Note: the PDK is modified. The flow below ran on ASAP7 with modified .lib files, in which the cells' delays, pin capacitances and power were randomly rescaled. The results are therefore not those of the original ASAP7. The other PDK files (.lef, .gds, wire RC) are unchanged.

===== src/rtl/decoder_3_to_8_sequenced_pkg.sv =====
// Shared definitions for the sequenced 3-to-8 decoder and its benches.
//   LINES        : number of decoded output lines in the standard build
//   dec_state_t  : output sequencer states (IDLE / DRIVE / GAP)
//   cnt_width()  : bits needed for a down-counter holding values 0..max_val
package decoder_3_to_8_sequenced_pkg;

  localparam int unsigned LINES = 8;

  typedef enum logic [1:0] {
    ST_IDLE  = 2'd0,
    ST_DRIVE = 2'd1,
    ST_GAP   = 2'd2
  } dec_state_t;

  function automatic int unsigned cnt_width(input int unsigned max_val);
    return (max_val < 2) ? 1 : $clog2(max_val + 1);
  endfunction

endpackage


===== src/rtl/decoder_code_fifo.sv =====
// Synchronous code FIFO with asynchronous active-high reset.
//   clk, rst           : clock, async active-high reset (flushes pointers/count)
//   push, push_data    : write request and data (ignored when full)
//   pop                : read request (ignored when empty)
//   pop_data           : head entry, valid whenever empty is low
//   full, empty, count : occupancy status, all derived from registered count
module decoder_code_fifo #(
  parameter  int unsigned DEPTH = 4,
  parameter  int unsigned WIDTH = 3,
  localparam int unsigned CNT_W = $clog2(DEPTH + 1)
) (
  input  logic             clk,
  input  logic             rst,
  input  logic             push,
  input  logic [WIDTH-1:0] push_data,
  input  logic             pop,
  output logic [WIDTH-1:0] pop_data,
  output logic             full,
  output logic             empty,
  output logic [CNT_W-1:0] count
);

  localparam int unsigned AW = $clog2(DEPTH);

  logic [WIDTH-1:0] mem [DEPTH];
  logic [AW-1:0]    wr_ptr;
  logic [AW-1:0]    rd_ptr;
  logic [CNT_W-1:0] cnt_q;
  logic             do_push;
  logic             do_pop;

  assign full     = (cnt_q == CNT_W'(DEPTH));
  assign empty    = (cnt_q == '0);
  assign count    = cnt_q;
  assign do_push  = push & ~full;
  assign do_pop   = pop & ~empty;
  assign pop_data = mem[rd_ptr];

  // Storage carries no reset; only pointers and count define validity.
  always_ff @(posedge clk) begin
    if (do_push) begin
      mem[wr_ptr] <= push_data;
    end
  end

  always_ff @(posedge clk or posedge rst) begin
    if (rst) begin
      wr_ptr <= '0;
      rd_ptr <= '0;
      cnt_q  <= '0;
    end else begin
      if (do_push) wr_ptr <= wr_ptr + AW'(1);
      if (do_pop)  rd_ptr <= rd_ptr + AW'(1);
      case ({do_push, do_pop})
        2'b10:   cnt_q <= cnt_q + CNT_W'(1);
        2'b01:   cnt_q <= cnt_q - CNT_W'(1);
        default: cnt_q <= cnt_q;
      endcase
    end
  end

endmodule


===== src/rtl/decoder_3_to_8_sequenced.sv =====
// Buffered, timed 3-to-8 decoder. Codes arrive over valid/ready, are queued,
// and each drives one output line high for HOLD_CYCLES cycles followed by
// GAP_CYCLES all-zero cycles.
//   clk, rst  : clock, async active-high reset
//   in_valid  : in_code valid this cycle
//   in_ready  : a code can be accepted this cycle (low during reset)
//   in_code   : line index to decode
//   out_lines : registered one-hot output, zero when not driving
//   out_valid : high exactly while out_lines is non-zero
//   busy      : sequencer active or codes still queued
module decoder_3_to_8_sequenced
  import decoder_3_to_8_sequenced_pkg::*;
#(
  parameter  int unsigned CODE_W      = 3,
  parameter  int unsigned FIFO_DEPTH  = 4,
  parameter  int unsigned HOLD_CYCLES = 4,
  parameter  int unsigned GAP_CYCLES  = 1,
  localparam int unsigned NUM_LINES   = 2 ** CODE_W
) (
  input  logic                 clk,
  input  logic                 rst,
  input  logic                 in_valid,
  output logic                 in_ready,
  input  logic [CODE_W-1:0]    in_code,
  output logic [NUM_LINES-1:0] out_lines,
  output logic                 out_valid,
  output logic                 busy
);

  localparam int unsigned CNT_MAX = (HOLD_CYCLES > GAP_CYCLES) ? HOLD_CYCLES : GAP_CYCLES;
  localparam int unsigned CNT_W   = cnt_width(CNT_MAX);
  localparam int unsigned FQ_W    = $clog2(FIFO_DEPTH + 1);
  localparam logic [CNT_W-1:0] HOLD_LOAD = CNT_W'(HOLD_CYCLES - 1);
  localparam logic [CNT_W-1:0] GAP_LOAD  = (GAP_CYCLES > 0) ? CNT_W'(GAP_CYCLES - 1) : '0;

  dec_state_t           state_q, state_d;
  logic [CNT_W-1:0]     cnt_q, cnt_d;
  logic [NUM_LINES-1:0] lines_q, lines_d;
  logic                 ready_en;
  logic                 push;
  logic                 pop;
  logic                 load_next;
  logic [CODE_W-1:0]    head_code;
  logic                 fifo_full;
  logic                 fifo_empty;
  logic [FQ_W-1:0]      fifo_count;

  decoder_code_fifo #(
    .DEPTH (FIFO_DEPTH),
    .WIDTH (CODE_W)
  ) u_code_fifo (
    .clk       (clk),
    .rst       (rst),
    .push      (push),
    .push_data (in_code),
    .pop       (pop),
    .pop_data  (head_code),
    .full      (fifo_full),
    .empty     (fifo_empty),
    .count     (fifo_count)
  );

  // ready_en keeps in_ready low through reset and the cycle it is released,
  // without a combinational path from rst to the handshake.
  always_ff @(posedge clk or posedge rst) begin
    if (rst) ready_en <= 1'b0;
    else     ready_en <= 1'b1;
  end

  assign in_ready  = ready_en & ~fifo_full;
  assign push      = in_valid & in_ready;
  assign out_lines = lines_q;
  assign out_valid = (state_q == ST_DRIVE);
  assign busy      = (state_q != ST_IDLE) | (fifo_count != '0);

  always_ff @(posedge clk or posedge rst) begin
    if (rst) begin
      state_q <= ST_IDLE;
      cnt_q   <= '0;
      lines_q <= '0;
    end else begin
      state_q <= state_d;
      cnt_q   <= cnt_d;
      lines_q <= lines_d;
    end
  end

  // Every "pulse finished" exit funnels through load_next so IDLE, GAP end
  // and gapless DRIVE end share one pop-or-idle decision.
  always_comb begin
    state_d   = state_q;
    cnt_d     = cnt_q;
    lines_d   = lines_q;
    pop       = 1'b0;
    load_next = 1'b0;

    unique case (state_q)
      ST_IDLE: load_next = 1'b1;
      ST_DRIVE: begin
        if (cnt_q == '0) begin
          if (GAP_CYCLES == 0) begin
            load_next = 1'b1;
          end else begin
            lines_d = '0;
            cnt_d   = GAP_LOAD;
            state_d = ST_GAP;
          end
        end else begin
          cnt_d = cnt_q - CNT_W'(1);
        end
      end
      ST_GAP: begin
        if (cnt_q == '0) load_next = 1'b1;
        else             cnt_d = cnt_q - CNT_W'(1);
      end
      default: begin
        state_d = ST_IDLE;
        cnt_d   = '0;
        lines_d = '0;
      end
    endcase

    if (load_next) begin
      if (!fifo_empty) begin
        pop     = 1'b1;
        lines_d = NUM_LINES'(1) << head_code;
        cnt_d   = HOLD_LOAD;
        state_d = ST_DRIVE;
      end else begin
        lines_d = '0;
        cnt_d   = '0;
        state_d = ST_IDLE;
      end
    end
  end

endmodule


===== config.mk =====
export PLATFORM = asap7
export DESIGN_NAME = decoder_3_to_8_sequenced
export DESIGN_NICKNAME = d
export VERILOG_FILES = /design/src/rtl/decoder_3_to_8_sequenced_pkg.sv /design/src/rtl/decoder_code_fifo.sv /design/src/rtl/decoder_3_to_8_sequenced.sv
export SDC_FILE = /design/constraint.sdc
export NUM_CORES = 1
export LEC_CHECK = 0
export BUFFER_PORTS_ARGS = -buffer_cell BUFx2_ASAP7_75t_R
export CORE_UTILIZATION = 41
export CORNER = TC
export CTS_CLUSTER_SIZE = 12
export DETAILED_ROUTE_END_ITERATION = 10
export PLACE_DENSITY = 0.62
export SYNTH_ARGS = -nofsm -noshare
export SYNTH_HDL_FRONTEND = slang
export SYNTH_SLANG_ARGS = --single-unit
export TC_NLDM_LIB_FILES = /design/modified/asap7sc7p5t_AO_RVT_TT_nldm_211120.lib /design/modified/asap7sc7p5t_INVBUF_RVT_TT_nldm_220122.lib /design/modified/asap7sc7p5t_OA_RVT_TT_nldm_211120.lib /design/modified/asap7sc7p5t_SIMPLE_RVT_TT_nldm_211120.lib /design/modified/asap7sc7p5t_SEQ_RVT_TT_nldm_220123.lib

===== constraint.sdc =====
# times in ps, capacitances in fF
create_clock -name clk -period 240 [get_ports clk]
set_input_delay 24 -clock clk [delete_from_list [all_inputs] [get_ports clk]]
set_output_delay 24 -clock clk [all_outputs]
set_load 2 [all_outputs]

===== asap7_excerpts/config.mk =====
# Some lines of asap7/config.mk
# A value set with ?= is a default, which the design's own settings replace.
export DONT_USE_CELLS          = *x1p*_ASAP7* *xp*_ASAP7*
export DONT_USE_CELLS          += SDF* ICG*
export IO_PLACER_H             ?= M4
export IO_PLACER_V             ?= M5
export PLACE_DENSITY ?= 0.60
export MIN_ROUTING_LAYER       ?= M2
export MIN_CLK_ROUTING_LAYER   ?= M4
export MAX_ROUTING_LAYER       ?= M7

===== asap7_excerpts/tech.lef =====
# Some lines of asap7/lef/asap7_tech_1x_201209.lef
LAYER M2
  TYPE ROUTING ;
  DIRECTION HORIZONTAL ;
  WIDTH 0.018 ;
  PITCH 0.045 0.036 ;
END M2
LAYER M3
  TYPE ROUTING ;
  DIRECTION VERTICAL ;
  PITCH 0.036 ;
  WIDTH 0.018 ;
END M3
LAYER M4
  TYPE ROUTING ;
  DIRECTION HORIZONTAL ;
  PITCH 0.048 ;
  WIDTH 0.024 ;
END M4
LAYER M5
  TYPE ROUTING ;
  DIRECTION VERTICAL ;
  PITCH 0.048 ;
  WIDTH 0.024 ;
END M5
LAYER M6
  TYPE ROUTING ;
  DIRECTION HORIZONTAL ;
  PITCH 0.064 ;
  WIDTH 0.032 ;
END M6
LAYER M7
  TYPE ROUTING ;
  DIRECTION VERTICAL ;
  PITCH 0.064 ;
  WIDTH 0.032 ;
  TYPE ROUTING ;
  DIRECTION VERTICAL ;
END M7
# Some lines of asap7/lef/asap7sc7p5t_28_R_1x_220121a.lef
SITE asap7sc7p5t
  CLASS CORE ;
  SIZE 0.054 BY 0.270 ;
END asap7sc7p5t

===== asap7_excerpts/setRC.tcl =====
# Some lines of asap7/setRC.tcl
# Resistance in kohm and capacitance in fF, per um of wire. Final timing uses extracted values instead.
set_layer_rc -layer M2 -resistance 4.62311E-02 -capacitance 1.84542E-01
set_layer_rc -layer M3 -resistance 3.63251E-02 -capacitance 1.53955E-01
set_layer_rc -layer M4 -resistance 2.03083E-02 -capacitance 1.89434E-01
set_layer_rc -layer M5 -resistance 1.93005E-02 -capacitance 1.71593E-01
set_layer_rc -layer M6 -resistance 1.18619E-02 -capacitance 1.76146E-01
set_layer_rc -layer M7 -resistance 1.25311E-02 -capacitance 1.47030E-01
set_wire_rc -signal -resistance 3.23151E-02 -capacitance 1.73323E-01
set_wire_rc -clock -resistance 5.13971E-02 -capacitance 1.44549E-01

===== asap7_excerpts/modified/cells.lib =====
/* Modified .lib (not the original ASAP7 values) */
/* An excerpt, not the whole library; the values are the modified ones that the flow read. Cells:
   for some kinds of gate, the type with the most total area after synthesis. It also covers part of
   the worst setup path after layout. Some of that path's arcs have their delay table, with only the
   index points near the path's slews and loads. Further tables are examples, with their first few
   index points only. All files have the units and conditions of the first. Everything else is left
   out. */
/* /design/modified/asap7sc7p5t_AO_RVT_TT_nldm_211120.lib (modified) */
library (asap7sc7p5t_AO_RVT_TT_nldm_211120) {
  delay_model : table_lookup;
  capacitive_load_unit (1,ff);
  leakage_power_unit : "1pW";
  time_unit : "1ps";
  voltage_unit : "1V";
  input_threshold_pct_fall : 50;
  input_threshold_pct_rise : 50;
  nom_voltage : 0.7;
  output_threshold_pct_fall : 50;
  output_threshold_pct_rise : 50;
  slew_lower_threshold_pct_fall : 10;
  slew_lower_threshold_pct_rise : 10;
  slew_upper_threshold_pct_fall : 90;
  slew_upper_threshold_pct_rise : 90;
  lu_table_template (delay_template_7x7_x1) {
    variable_1 : input_net_transition;
    variable_2 : total_output_net_capacitance;
  }
  cell (AO21x1_ASAP7_75t_R) {
    area : 0.08748;
    leakage_power () {
      value : 215.973;
    }
    pin (Y) {
      direction : output;
      function : "(A1 * A2) + (B)";
      timing () {
        related_pin : "A1";
        timing_sense : positive_unate;
        timing_type : combinational;
        cell_rise (delay_template_7x7_x1) {
          index_1 ("5, 10, 20");
          index_2 ("0.72, 1.44");
          values ( \
            "15.8188, 18.9236", \
            "16.8699, 19.9732", \
            "18.8007, 21.9073" \
          );
        }
      }
    }
    pin (A1) {
      direction : input;
      capacitance : 0.767314;
    }
    pin (A2) {
      direction : input;
      capacitance : 0.786628;
    }
    pin (B) {
      direction : input;
      capacitance : 0.787617;
    }
  }
}
/* /design/modified/asap7sc7p5t_INVBUF_RVT_TT_nldm_220122.lib (modified) */
library (asap7sc7p5t_INVBUF_RVT_TT_nldm_211120) {
  lu_table_template (delay_template_7x7_x1) {
    variable_1 : input_net_transition;
    variable_2 : total_output_net_capacitance;
  }
  cell (BUFx2_ASAP7_75t_R) {
    area : 0.0729;
    pin (Y) {
      direction : output;
      function : "A";
      timing () {
        related_pin : "A";
        timing_sense : positive_unate;
        timing_type : combinational;
        cell_fall (delay_template_7x7_x1) {
          index_1 ("5, 10");
          index_2 ("1.44, 2.88");
          values ( \
            "16.6221, 19.3659", \
            "18.1389, 20.9022" \
          );
        }
      }
    }
    pin (A) {
      direction : input;
      capacitance : 0.544965;
    }
  }
  cell (BUFx6f_ASAP7_75t_R) {
    area : 0.1458;
    leakage_power () {
      value : 663.021;
    }
    pin (Y) {
      direction : output;
      function : "A";
    }
    pin (A) {
      direction : input;
      capacitance : 1.22693;
    }
  }
  cell (INVx1_ASAP7_75t_R) {
    area : 0.04374;
    leakage_power () {
      value : 70.0876;
    }
    pin (Y) {
      direction : output;
      function : "!A";
      timing () {
        related_pin : "A";
        timing_sense : negative_unate;
        timing_type : combinational;
        cell_fall (delay_template_7x7_x1) {
          index_1 ("10, 20");
          index_2 ("0.72, 1.44, 2.88");
          values ( \
            "4.24216, 5.58778, 8.16024", \
            "5.55836, 7.35587, 10.1209" \
          );
        }
      }
    }
    pin (A) {
      direction : input;
      capacitance : 0.77491;
    }
  }
}
/* /design/modified/asap7sc7p5t_OA_RVT_TT_nldm_211120.lib (modified) */
library (asap7sc7p5t_OA_RVT_TT_nldm_211120) {
  lu_table_template (delay_template_7x7_x1) {
    variable_1 : input_net_transition;
    variable_2 : total_output_net_capacitance;
  }
  cell (OA21x2_ASAP7_75t_R) {
    area : 0.10206;
    leakage_power () {
      value : 248.951;
    }
    pin (Y) {
      direction : output;
      function : "(A1 * B) + (A2 * B)";
      timing () {
        related_pin : "A1";
        timing_sense : positive_unate;
        timing_type : combinational;
        cell_rise (delay_template_7x7_x1) {
          index_1 ("5, 10");
          index_2 ("1.44, 2.88, 5.76");
          values ( \
            "15.3555, 18.0403, 22.7002", \
            "16.4627, 19.1456, 23.7998" \
          );
        }
      }
    }
    pin (A1) {
      direction : input;
      capacitance : 0.63234;
    }
    pin (A2) {
      direction : input;
      capacitance : 0.666776;
    }
    pin (B) {
      direction : input;
      capacitance : 0.652826;
    }
  }
}
/* /design/modified/asap7sc7p5t_SIMPLE_RVT_TT_nldm_211120.lib (modified) */
library (asap7sc7p5t_SIMPLE_RVT_TT_nldm_211120) {
  lu_table_template (delay_template_7x7_x1) {
    variable_1 : input_net_transition;
    variable_2 : total_output_net_capacitance;
  }
  power_lut_template (power_template_7x7_x1) {
    variable_1 : input_transition_time;
    variable_2 : total_output_net_capacitance;
  }
  cell (AND2x2_ASAP7_75t_R) {
    area : 0.08748;
    leakage_power () {
      value : 200.713;
    }
    pin (Y) {
      direction : output;
      function : "(A * B)";
      timing () {
        related_pin : "A";
        timing_sense : positive_unate;
        timing_type : combinational;
        cell_rise (delay_template_7x7_x1) {
          index_1 ("40, 80");
          index_2 ("1.44, 2.88");
          values ( \
            "19.1761, 21.7756", \
            "23.0857, 25.7966" \
          );
        }
      }
    }
    pin (A) {
      direction : input;
      capacitance : 0.483326;
    }
    pin (B) {
      direction : input;
      capacitance : 0.526322;
    }
  }
  cell (AND4x1_ASAP7_75t_R) {
    area : 0.10206;
    pin (Y) {
      direction : output;
      function : "(A * B * C * D)";
      timing () {
        related_pin : "D";
        timing_sense : positive_unate;
        timing_type : combinational;
        cell_rise (delay_template_7x7_x1) {
          index_1 ("10, 20");
          index_2 ("0.72, 1.44");
          values ( \
            "21.6528, 24.6064", \
            "22.7593, 25.7081" \
          );
        }
      }
    }
    pin (A) {
      direction : input;
      capacitance : 0.59462;
    }
    pin (B) {
      direction : input;
      capacitance : 0.552521;
    }
    pin (C) {
      direction : input;
      capacitance : 0.549304;
    }
    pin (D) {
      direction : input;
      capacitance : 0.567779;
    }
  }
  cell (NAND2x1_ASAP7_75t_R) {
    area : 0.08748;
    leakage_power () {
      value : 104.008;
    }
    pin (Y) {
      direction : output;
      function : "(!A) + (!B)";
      timing () {
        related_pin : "A";
        timing_sense : negative_unate;
        timing_type : combinational;
        cell_rise (delay_template_7x7_x1) {
          index_1 ("5, 10");
          index_2 ("0.72, 1.44");
          values ( \
            "5.60363, 7.2043", \
            "6.52995, 8.18316" \
          );
        }
      }
      internal_power () {
        related_pin : "B";
        rise_power (power_template_7x7_x1) {
          index_1 ("5, 10, 20");
          index_2 ("0.72, 1.44");
          values ( \
            "0.197773, 0.20564", \
            "0.189992, 0.196156", \
            "0.182295, 0.186985" \
          );
        }
      }
    }
    pin (A) {
      direction : input;
      capacitance : 1.37635;
    }
    pin (B) {
      direction : input;
      capacitance : 1.37656;
    }
  }
  cell (NOR2x1_ASAP7_75t_R) {
    area : 0.08748;
    leakage_power () {
      value : 122.274;
    }
    pin (Y) {
      direction : output;
      function : "(!A * !B)";
      timing () {
        related_pin : "A";
        timing_sense : negative_unate;
        timing_type : combinational;
        cell_rise (delay_template_7x7_x1) {
          index_1 ("5, 10, 20");
          index_2 ("0.72, 1.44");
          values ( \
            "5.31779, 6.92535", \
            "6.17932, 7.79957", \
            "7.54718, 9.3501" \
          );
        }
      }
    }
    pin (A) {
      direction : input;
      capacitance : 0.961306;
    }
    pin (B) {
      direction : input;
      capacitance : 0.976493;
    }
  }
  cell (OR3x1_ASAP7_75t_R) {
    area : 0.08748;
    leakage_power () {
      value : 144.228;
    }
    pin (Y) {
      direction : output;
      function : "(A) + (B) + (C)";
      timing () {
        related_pin : "A";
        timing_sense : positive_unate;
        timing_type : combinational;
        cell_rise (delay_template_7x7_x1) {
          index_1 ("5, 10, 20");
          index_2 ("0.72, 1.44");
          values ( \
            "7.71673, 9.4917", \
            "8.68863, 10.4602", \
            "10.3561, 12.132" \
          );
        }
      }
    }
    pin (A) {
      direction : input;
      capacitance : 0.609254;
    }
    pin (B) {
      direction : input;
      capacitance : 0.569654;
    }
    pin (C) {
      direction : input;
      capacitance : 0.569948;
    }
  }
  cell (TIEHIx1_ASAP7_75t_R) {
    area : 0.04374;
    leakage_power () {
      value : 1.16619;
    }
    pin (H) {
      direction : output;
      function : "1";
    }
  }
  cell (XNOR2x2_ASAP7_75t_R) {
    area : 0.16038;
    leakage_power () {
      value : 267.287;
    }
    pin (Y) {
      direction : output;
      function : "(A * B) + (!A * !B)";
      timing () {
        related_pin : "A";
        timing_sense : positive_unate;
        timing_type : combinational;
        when : "B";
        cell_rise (delay_template_7x7_x1) {
          index_1 ("5, 10, 20");
          index_2 ("1.44, 2.88, 5.76");
          values ( \
            "15.6409, 18.2805, 22.8136", \
            "16.4655, 19.1048, 23.6388", \
            "18.0713, 20.7018, 25.2189" \
          );
        }
      }
      internal_power () {
        related_pin : "B";
        when : "!A";
        rise_power (power_template_7x7_x1) {
          index_1 ("5, 10, 20");
          index_2 ("1.44, 2.88");
          values ( \
            "0.416237, 0.4229", \
            "0.412872, 0.419258", \
            "0.407917, 0.414303" \
          );
        }
      }
    }
    pin (A) {
      direction : input;
      capacitance : 1.07965;
    }
    pin (B) {
      direction : input;
      capacitance : 1.04379;
    }
  }
}
/* /design/modified/asap7sc7p5t_SEQ_RVT_TT_nldm_220123.lib (modified) */
library (asap7sc7p5t_SEQ_RVT_TT_nldm_220123) {
  lu_table_template (delay_template_7x7) {
    variable_1 : input_net_transition;
    variable_2 : total_output_net_capacitance;
  }
  power_lut_template (passive_power_template_7x1) {
    variable_1 : input_transition_time;
  }
  cell (DFFASRHQNx1_ASAP7_75t_R) {
    area : 0.37908;
    leakage_power () {
      value : 346.266;
    }
    pin (QN) {
      direction : output;
      function : "IQN";
      timing () {
        related_pin : "CLK";
        timing_sense : non_unate;
        timing_type : rising_edge;
        cell_rise (delay_template_7x7) {
          index_1 ("20, 40");
          index_2 ("5.76, 11.52, 23.04");
          values ( \
            "52.2021, 67.2675, 95.6927", \
            "55.6606, 70.711, 99.2335" \
          );
        }
      }
    }
    pin (CLK) {
      direction : input;
      capacitance : 0.486044;
      internal_power () {
        when : "(!D * !RESETN * !SETN * !QN)";
        rise_power (passive_power_template_7x1) {
          index_1 ("5, 10");
          values ( \
            "0.253663, 0.250903" \
          );
        }
      }
    }
    pin (D) {
      direction : input;
      capacitance : 0.589763;
    }
    pin (RESETN) {
      direction : input;
      capacitance : 0.776779;
    }
    pin (SETN) {
      direction : input;
      capacitance : 1.13342;
    }
    ff (IQN,IQNN) {
      clear : "!SETN";
      clocked_on : "CLK";
      next_state : "!D";
      preset : "!RESETN";
    }
  }
}

(results with the modified .lib)
* Word-level counts from Yosys, hierarchy flattened
Memories as Yosys holds them, arrays and structs flattened.
Cells that the tools add are included.
** Storage, ports and cells
- Bits in registers :: 21
- Bits in writable memories :: 12
- Bits of input ports :: 6
- Output and inout bits :: 11
- Word-level logic and storage cells :: 59
- Memories :: 1
** Memory list
- u_code_fifo.mem :: depth 4, bits a word 3, read ports 1, clocked after Yosys merged registers in 0, wr ports 1, RTL line decoder_code_fifo.sv:25 : logic [WIDTH-1:0] mem [DEPTH];
** Operators by class
- Add/sub/neg operators :: 5
- Equal/unequal tests :: 9
- Shift-type cells :: 1
- Mux-type cells :: 20
- Bitwise gates (word level) :: 7
- Reductions and logical operators :: 9
** Operators with widths (count)
- 8-bit 2-to-1 mux :: 3
- 8-bit case mux with 2 select lines :: 1
- 3-bit 2-to-1 mux :: 3
- 3-bit case mux with 3 select lines :: 1
- 1-bit by 3-bit << shifter with 8-bit output (first input constant) :: 1
- 3-bit zero test :: 2
- 1-bit 2-to-1 mux :: 6
- 2-bit 2-to-1 mux :: 3
- 3-bit case mux with 2 select lines :: 1
- 3-bit by 1-bit subtractor with 3-bit output (second input constant) :: 2
- 2-bit by 1-bit adder with 2-bit output (second input constant) :: 2
- 1-bit AND :: 4
- 2-bit by 1-bit == test with 1-bit output (second input constant) :: 2
- 2-bit == test (second input constant) :: 2
- 2-bit case mux with 2 select lines :: 1
- 2-bit AND reduction :: 2
- 2-bit nonzero test :: 2
- 3-bit by 1-bit adder with 3-bit output (second input constant) :: 1
- 3-bit == test (second input constant) :: 1
- 3-bit by 1-bit inequality test with 1-bit output (second input constant) :: 1
- 3-bit inequality test (second input constant) :: 1
- 3-bit nonzero test :: 1
- 2-bit zero test :: 1
- 2-bit by 1-bit inequality test with 1-bit output (second input constant) :: 1
- 5 further kinds :: 6

* Longest topological paths before layout
- Word-level depth :: 7
- Depth in mapped cells :: 7
- Depth with buffers taken out :: 5

* Hierarchy
From an unflattened synthesis, not the netlist that was laid out.
** Second synthesis, totals
- Cells, all modules :: 181
- Area total of the unflattened synthesis :: 25.428 um^2
** By module, submodules not included
- decoder_code_fifo :: instances 1, cells an instance 114, area each 14.959 um^2, seq. area each 6.153 um^2
- decoder_3_to_8_sequenced :: instances 1, cells an instance 67, area each 10.468 um^2, seq. area each 5.307 um^2

* Worst setup path after synthesis
No wires, ideal clock.
- Path type :: flip-flop to flip-flop
- Start :: reg cnt_q[0]
- End :: reg u_code_fifo.cnt_q[1], in the netlist u_code_fifo.count[1]
- Library setup time :: 11.4 ps
- Data arrival time :: 163.5 ps
- Required time :: 228.6 ps
- Setup slack :: 65.0 ps
- Cell stages (with the launch flop) :: 7
- Buffers on the path :: 1
- Period minus slack after synthesis :: 175.0 ps
- Cell sequence :: DFFASRHQNx1 AND3x1 BUFx6f OA221x2 OR3x1 OA21x2 XOR2x2
** On the way
- Cells in the longest elaborated chain, start to end :: 7
- Elaborated cells between the ends (all ways) :: 9
- Those cells by class :: 2 x eq/ne; 4 x mux; 1 x bitwise; 2 x reduce/logical
** Ends and longest elaborated chain
- from (decl) :: RTL line decoder_3_to_8_sequenced.sv:37 : logic [CNT_W-1:0] cnt_q, cnt_d;
- from (signal assigned) :: RTL line decoder_3_to_8_sequenced.sv:83 : cnt_q <= cnt_d;
- 3-bit zero test (*) :: RTL line decoder_3_to_8_sequenced.sv:113 : if (cnt_q == '0) load_next = 1'b1;
- 1-bit 2-to-1 mux (*) :: RTL line decoder_3_to_8_sequenced.sv:113
- 1-bit case mux with 2 select lines (*) :: RTL line decoder_3_to_8_sequenced.sv:97 : unique case (state_q)
- 1-bit 2-to-1 mux (*) :: RTL line decoder_3_to_8_sequenced.sv:123 : if (load_next) begin
- 1-bit AND (*) :: RTL line decoder_code_fifo.sv:36 : assign do_pop = pop & ~empty;
- 2-bit by 1-bit == test with 1-bit output or 2-bit == test (tied branches) :: RTL line decoder_code_fifo.sv:54 : case ({do_push, do_pop})
- 3-bit case mux with 2 select lines or 2-bit nonzero test (tied branches)
- to (signal assigned) :: RTL line decoder_code_fifo.sv:55 : 2'b10: cnt_q <= cnt_q + CNT_W'(1);
- to (signal assigned) :: RTL line decoder_code_fifo.sv:56 : 2'b01: cnt_q <= cnt_q - CNT_W'(1);
- to (signal assigned) :: RTL line decoder_code_fifo.sv:57 : default: cnt_q <= cnt_q;
- to (decl) :: RTL line decoder_code_fifo.sv:28 : logic [CNT_W-1:0] cnt_q;
Every way passes the cells marked *; elsewhere a longest branch is shown, timed or not.
A chain may end at the register's enable or synchronous reset.

* Final worst setup path
- Start :: reg u_code_fifo.cnt_q[0], in the netlist u_code_fifo.count[0]
- End :: out busy
** On the way
- Cells in the longest elaborated chain, start to end :: 2
** Ends and longest elaborated chain
- 3-bit nonzero test :: RTL line decoder_3_to_8_sequenced.sv:74 : assign busy = (state_q != ST_IDLE) | (fifo_count != '0);
- 1-bit bitwise OR :: RTL line decoder_3_to_8_sequenced.sv:74
- to (decl) :: RTL line decoder_3_to_8_sequenced.sv:27 : output logic busy
Every way passes these cells.

* Cells and area after synthesis, for the excerpt's cell types
** Instances and area
- DFFASRHQNx1 :: count 21, area 7.961 um^2
- XNOR2x2 :: count 8, area 1.283 um^2
- NAND2x1 :: count 14, area 1.225 um^2
- AO21x1 :: count 12, area 1.050 um^2
- INVx1 :: count 21, area 0.919 um^2
- OA21x2 :: count 9, area 0.919 um^2
- NOR2x1 :: count 10, area 0.875 um^2
- BUFx6f :: count 3, area 0.437 um^2
- AND2x2 :: count 4, area 0.350 um^2
- OR3x1 :: count 3, area 0.262 um^2
- BUFx2 :: count 3, area 0.219 um^2
- AND4x1 :: count 1, area 0.102 um^2
- TIEHIx1 :: count 1, area 0.044 um^2
- other types (19) :: count 51, area 8.384 um^2
- all cells :: count 161, area 24.028 um^2

* Cell delays on the worst setup path of the routed design
Loads are pin plus wire capacitance. Wire resistance can move a delay away from a plain table lookup.
** Launch
- Path type :: flip-flop to output port
- Clock arrival at the launching flip-flop :: 45.8 ps
** Arcs
- DFFASRHQNx1 :: pins CLK->QN, edges rise->rise, input wire delay 0.0 ps, slew at the input 29.2 ps, fanout 6, output load 7.26 fF, arc delay 57.4 ps
- AND2x2 :: pins A->Y, edges rise->rise, input wire delay 0.8 ps, slew at the input 48.5 ps, fanout 2, output load 2.03 fF, arc delay 21.0 ps
- AND4x1 :: pins D->Y, edges rise->rise, input wire delay 0.1 ps, slew at the input 10.8 ps, fanout 1, output load 0.83 fF, arc delay 22.2 ps
- INVx1 :: pins A->Y, edges rise->fall, input wire delay 0.1 ps, slew at the input 11.6 ps, fanout 1, output load 0.56 fF, arc delay 4.1 ps
- BUFx2 :: pins A->Y, edges fall->fall, input wire delay 0.0 ps, slew at the input 3.9 ps, fanout 1, output load 2.13 fF, arc delay 17.5 ps
** End of the path
- Data arrival time :: 169.1 ps
- Required time :: 216.0 ps
- Setup slack :: 46.9 ps

(results with the modified .lib)
==> impl_metrics.json <==
{
  "status": "complete, no violations",
  "min_path_type": "in2async",
  "vdd_ir_drop_max_uv": 6860,
  "netlist_top_cells_count": "DFFASRHQNx1 (21), INVx1 (21), NAND2x1 (14), AO21x1 (12), DFFHQNx1 (12)",
  "wire_per_inst_um": 1.40,
  "first_global_vias": 1430,
  "fin_total_pwr_mw": 0.915,
  "powerDensity_mw_per_mm2": 33000,
  "internal-power_mw": 0.545,
  "finalNonFillerCells": 255,
  "die_x_um": 9.66,
  "swShare_pct": 40.5,
  "fp.dieArea_um2": 93.2,
  "initial_core_util_pct": 41.7,
  "fillers": 296,
  "hold_buffers": 3,
  "synth.largest_area_cell": "DFFASRHQNx1",
  "slew_violations": 0,
  "cts.reportedPaths.clkPinSlew_ps": 31,
  "std_cell_rows": 28,
  "synth-seq-area-share_pct": 47.7,
  "preCtsSetupSlack_ps": 52.1,
  "die_y_um": 9.66,
  "cts_tree": "built",
  "grt_usage_pct": 5.28,
  "placedInstanceArea_um2": 26.6,
  "yosys.cell_types.count": 32,
  "gp_congestion": 0.526,
  "seq_area_um2": 11.5,
  "period_minus_slack_ps": 193,
  "clk_latency_ps": 47,
  "final_nets": 204,
  "rsz0062_at_grt": "no",
  "startpoint_type": "flop",
  "synth_ff_type": "DFFASRHQNx1",
  "postSynthCellCount": 161,
  "drc": 0,
  "end_kind": "output port",
  "p_sw_mw": 0.370,
  "avgViaCountPerCell": 5.85,
  "io-pin-count": 17,
  "setup_viol": 0,
  "whs_ps": 5.74,
  "crit_type": "reg2out",
  "cp_max_fo": 6,
  "cts_max_level": 2,
  "pwr-share-comb_pct": 47.7,
  "setup_ws_ps": 46.9,
  "p_leak_nw": 24.6,
  "dr.first_iter.drc_count": 22,
  "area_growth_pct": 15.3,
  "max_stage_delay_ps": 57,
  "rrSetupSlack_ps": 49,
  "maxSlewHeadroom_pct": 67.8,
  "multi_input_area_um2": 10.3,
  "grt_pass1_wl_um": 619,
  "dr.pass1.iters": 2,
  "cts.sinks": 33,
  "clkPwrFrac_pct": 14.1,
  "numCtsBuffers": 5,
  "slowest_stage": "DFFASRHQNx1",
  "design_area_um2": 27.7,
  "synth_warnings": 1,
  "synth_seq_cells": 33,
  "syn-cell-area_um2": 24.0,
  "drive_gt1_share_pct": 30.2,
  "avgSynthCellArea_um2": 0.149,
  "final_core_util_pct": 48.1,
  "place_hpwl_um": 276,
  "postCtsSetupBuffers": 0,
  "core_area_um2": 57.6,
  "postSynth.asyncResetShare_pct": 63.6,
  "cp.arrival_ps": 169,
  "synth_area_leaders": "DFFASRHQNx1 (33%), DFFHQNx1 (15%), XNOR2x2 (5.3%)",
  "fin_skew_ps": 4.96,
  "ant_nets": 0,
  "clockBufferDepth": 2,
  "crit_path_cell_trace": "AND2x2, AND4x1, INVx1, BUFx2",
  "ctsRootBufferMaster": "BUFx2",
  "gr-total-overflow": 0,
  "crit_required_ps": 216,
  "vias": 1493,
  "grt_start_max_net_pins": 22,
  "num_antenna_cells": 0,
  "numPlacedInstances": 244,
  "final_hold_viol_count": 0,
  "synth_top_area_share_pct": 33.1,
  "maxCapViolCount": 0,
  "tightest_slew_ps": 103,
  "worst-path-buf-inv": 2,
  "p_seq_share_pct": 38.2,
  "numPortBuffers": 16,
  "path_delay_family": "flip-flops",
  "fin_setup_tns_ps": 0,
  "fmax_mhz": 5180,
  "fin_crit_sh_pct": 80.5,
  "cts-resized-gates": 0,
  "finalWirelength_um": 356
}
-- registers in the layout (all words and copies together) (netlist names) --
signal and flops:
u_code_fifo.count 3, u_code_fifo.rd_ptr 2, u_code_fifo.wr_ptr 2, out_lines 8
state_q 2, cnt_q 3, u_code_fifo.mem 12, ready_en 1
-- final timing paths --
check,startpoint,endpoint,depth (start not counted)
setup / recovery,u_code_fifo.count[0]$_DFFE_PP0P_,busy,4
hold / removal,rst,cnt_q[2]$_DFF_PP0_,2
setup reg to reg,cnt_q[0]$_DFF_PP0_,u_code_fifo.count[1]$_DFFE_PP0P_,5
hold reg to reg,u_code_fifo.mem[0][1]$_DFFE_PP_,u_code_fifo.mem[0][1]$_DFFE_PP_,1
max in group asynchronous,rst,u_code_fifo.wr_ptr[0]$_DFFE_PP0P_,2
min in group clk,in_code[0],u_code_fifo.mem[0][0]$_DFFE_PP_,4
-- layout by cell type, fill, tap and decap left out, types with 2 or more instances in the layout --
master / instances
OA211x2: 4
NOR2x1: 10
AND2x2: 4
AO32x1: 9
BUFx2: 24
INVx1: 21
NAND2x1: 14
OR4x1: 2
AOI21x1: 2
OR3x1: 3
DFFASRHQNx1: 21
AND3x1: 3
OAI21x1: 5
AO21x1: 12
OA21x2: 9
DFFHQNx1: 12
TIEHIx1: 22
XNOR2x2: 8
INVx2: 2
-- routing by layer --
metal / global-route usage, % / part of all wire, % / wire, um
M2: 11.2 / 40 / 142
M3: 10.5 / 49 / 175
M4: 2.31 / 7.9 / 28
M5: 1.75 / 2.5 / 9
M6: 0 / 0 / 0
M7: 0 / 0 / 0
-- layout make-up --
| cell class | count | share of cell area, % |
|---|---|---|
| Sequential cell | 33 | 41.4 |
| Multi-Input combinational cell | 95 | 37.3 |
| Tap cell | 56 | 5.89 |
| Timing Repair Buffer | 19 | 5.00 |
| Inverter | 22 | 3.63 |
| Tie cell | 22 | 3.47 |
| Clock buffer | 6 | 2.89 |
| Clock inverter | 2 | 0.421 |
-- logic make-up (layout without fill, tap and decap cells) --
| family | Yosys count | in the layout | share of synthesized area, % |
|---|---|---|---|
| compound gates | 46 | 46 | 21.6 |
| xor+xnor | 9 | 9 | 6.01 |
| other cells | 1 | 22 | 0.182 |
| buf+inv | 32 | 49 | 9.10 |
| simple gates | 40 | 40 | 15.4 |
| flops | 33 | 33 | 47.7 |
-- worst register-to-register path, delay by kind of cell, from the launching register on --
family	cells	stage delay, ps
xor+xnor	1	22
flops	1	52
simple gates	2	55
compound gates	2	55
-- power by group through the flow --
stage               sequential (mW)  clock [mW]  combinational, mW
finish                        0.350       0.129              0.436
global route                  0.356       0.134              0.458
CTS                           0.351       0.131              0.438
detailed placement            0.356           0              0.435
global placement              0.354           0              0.429
floorplan                     0.317           0              0.460
No activity file was read; power rests on OpenSTA's default activity.
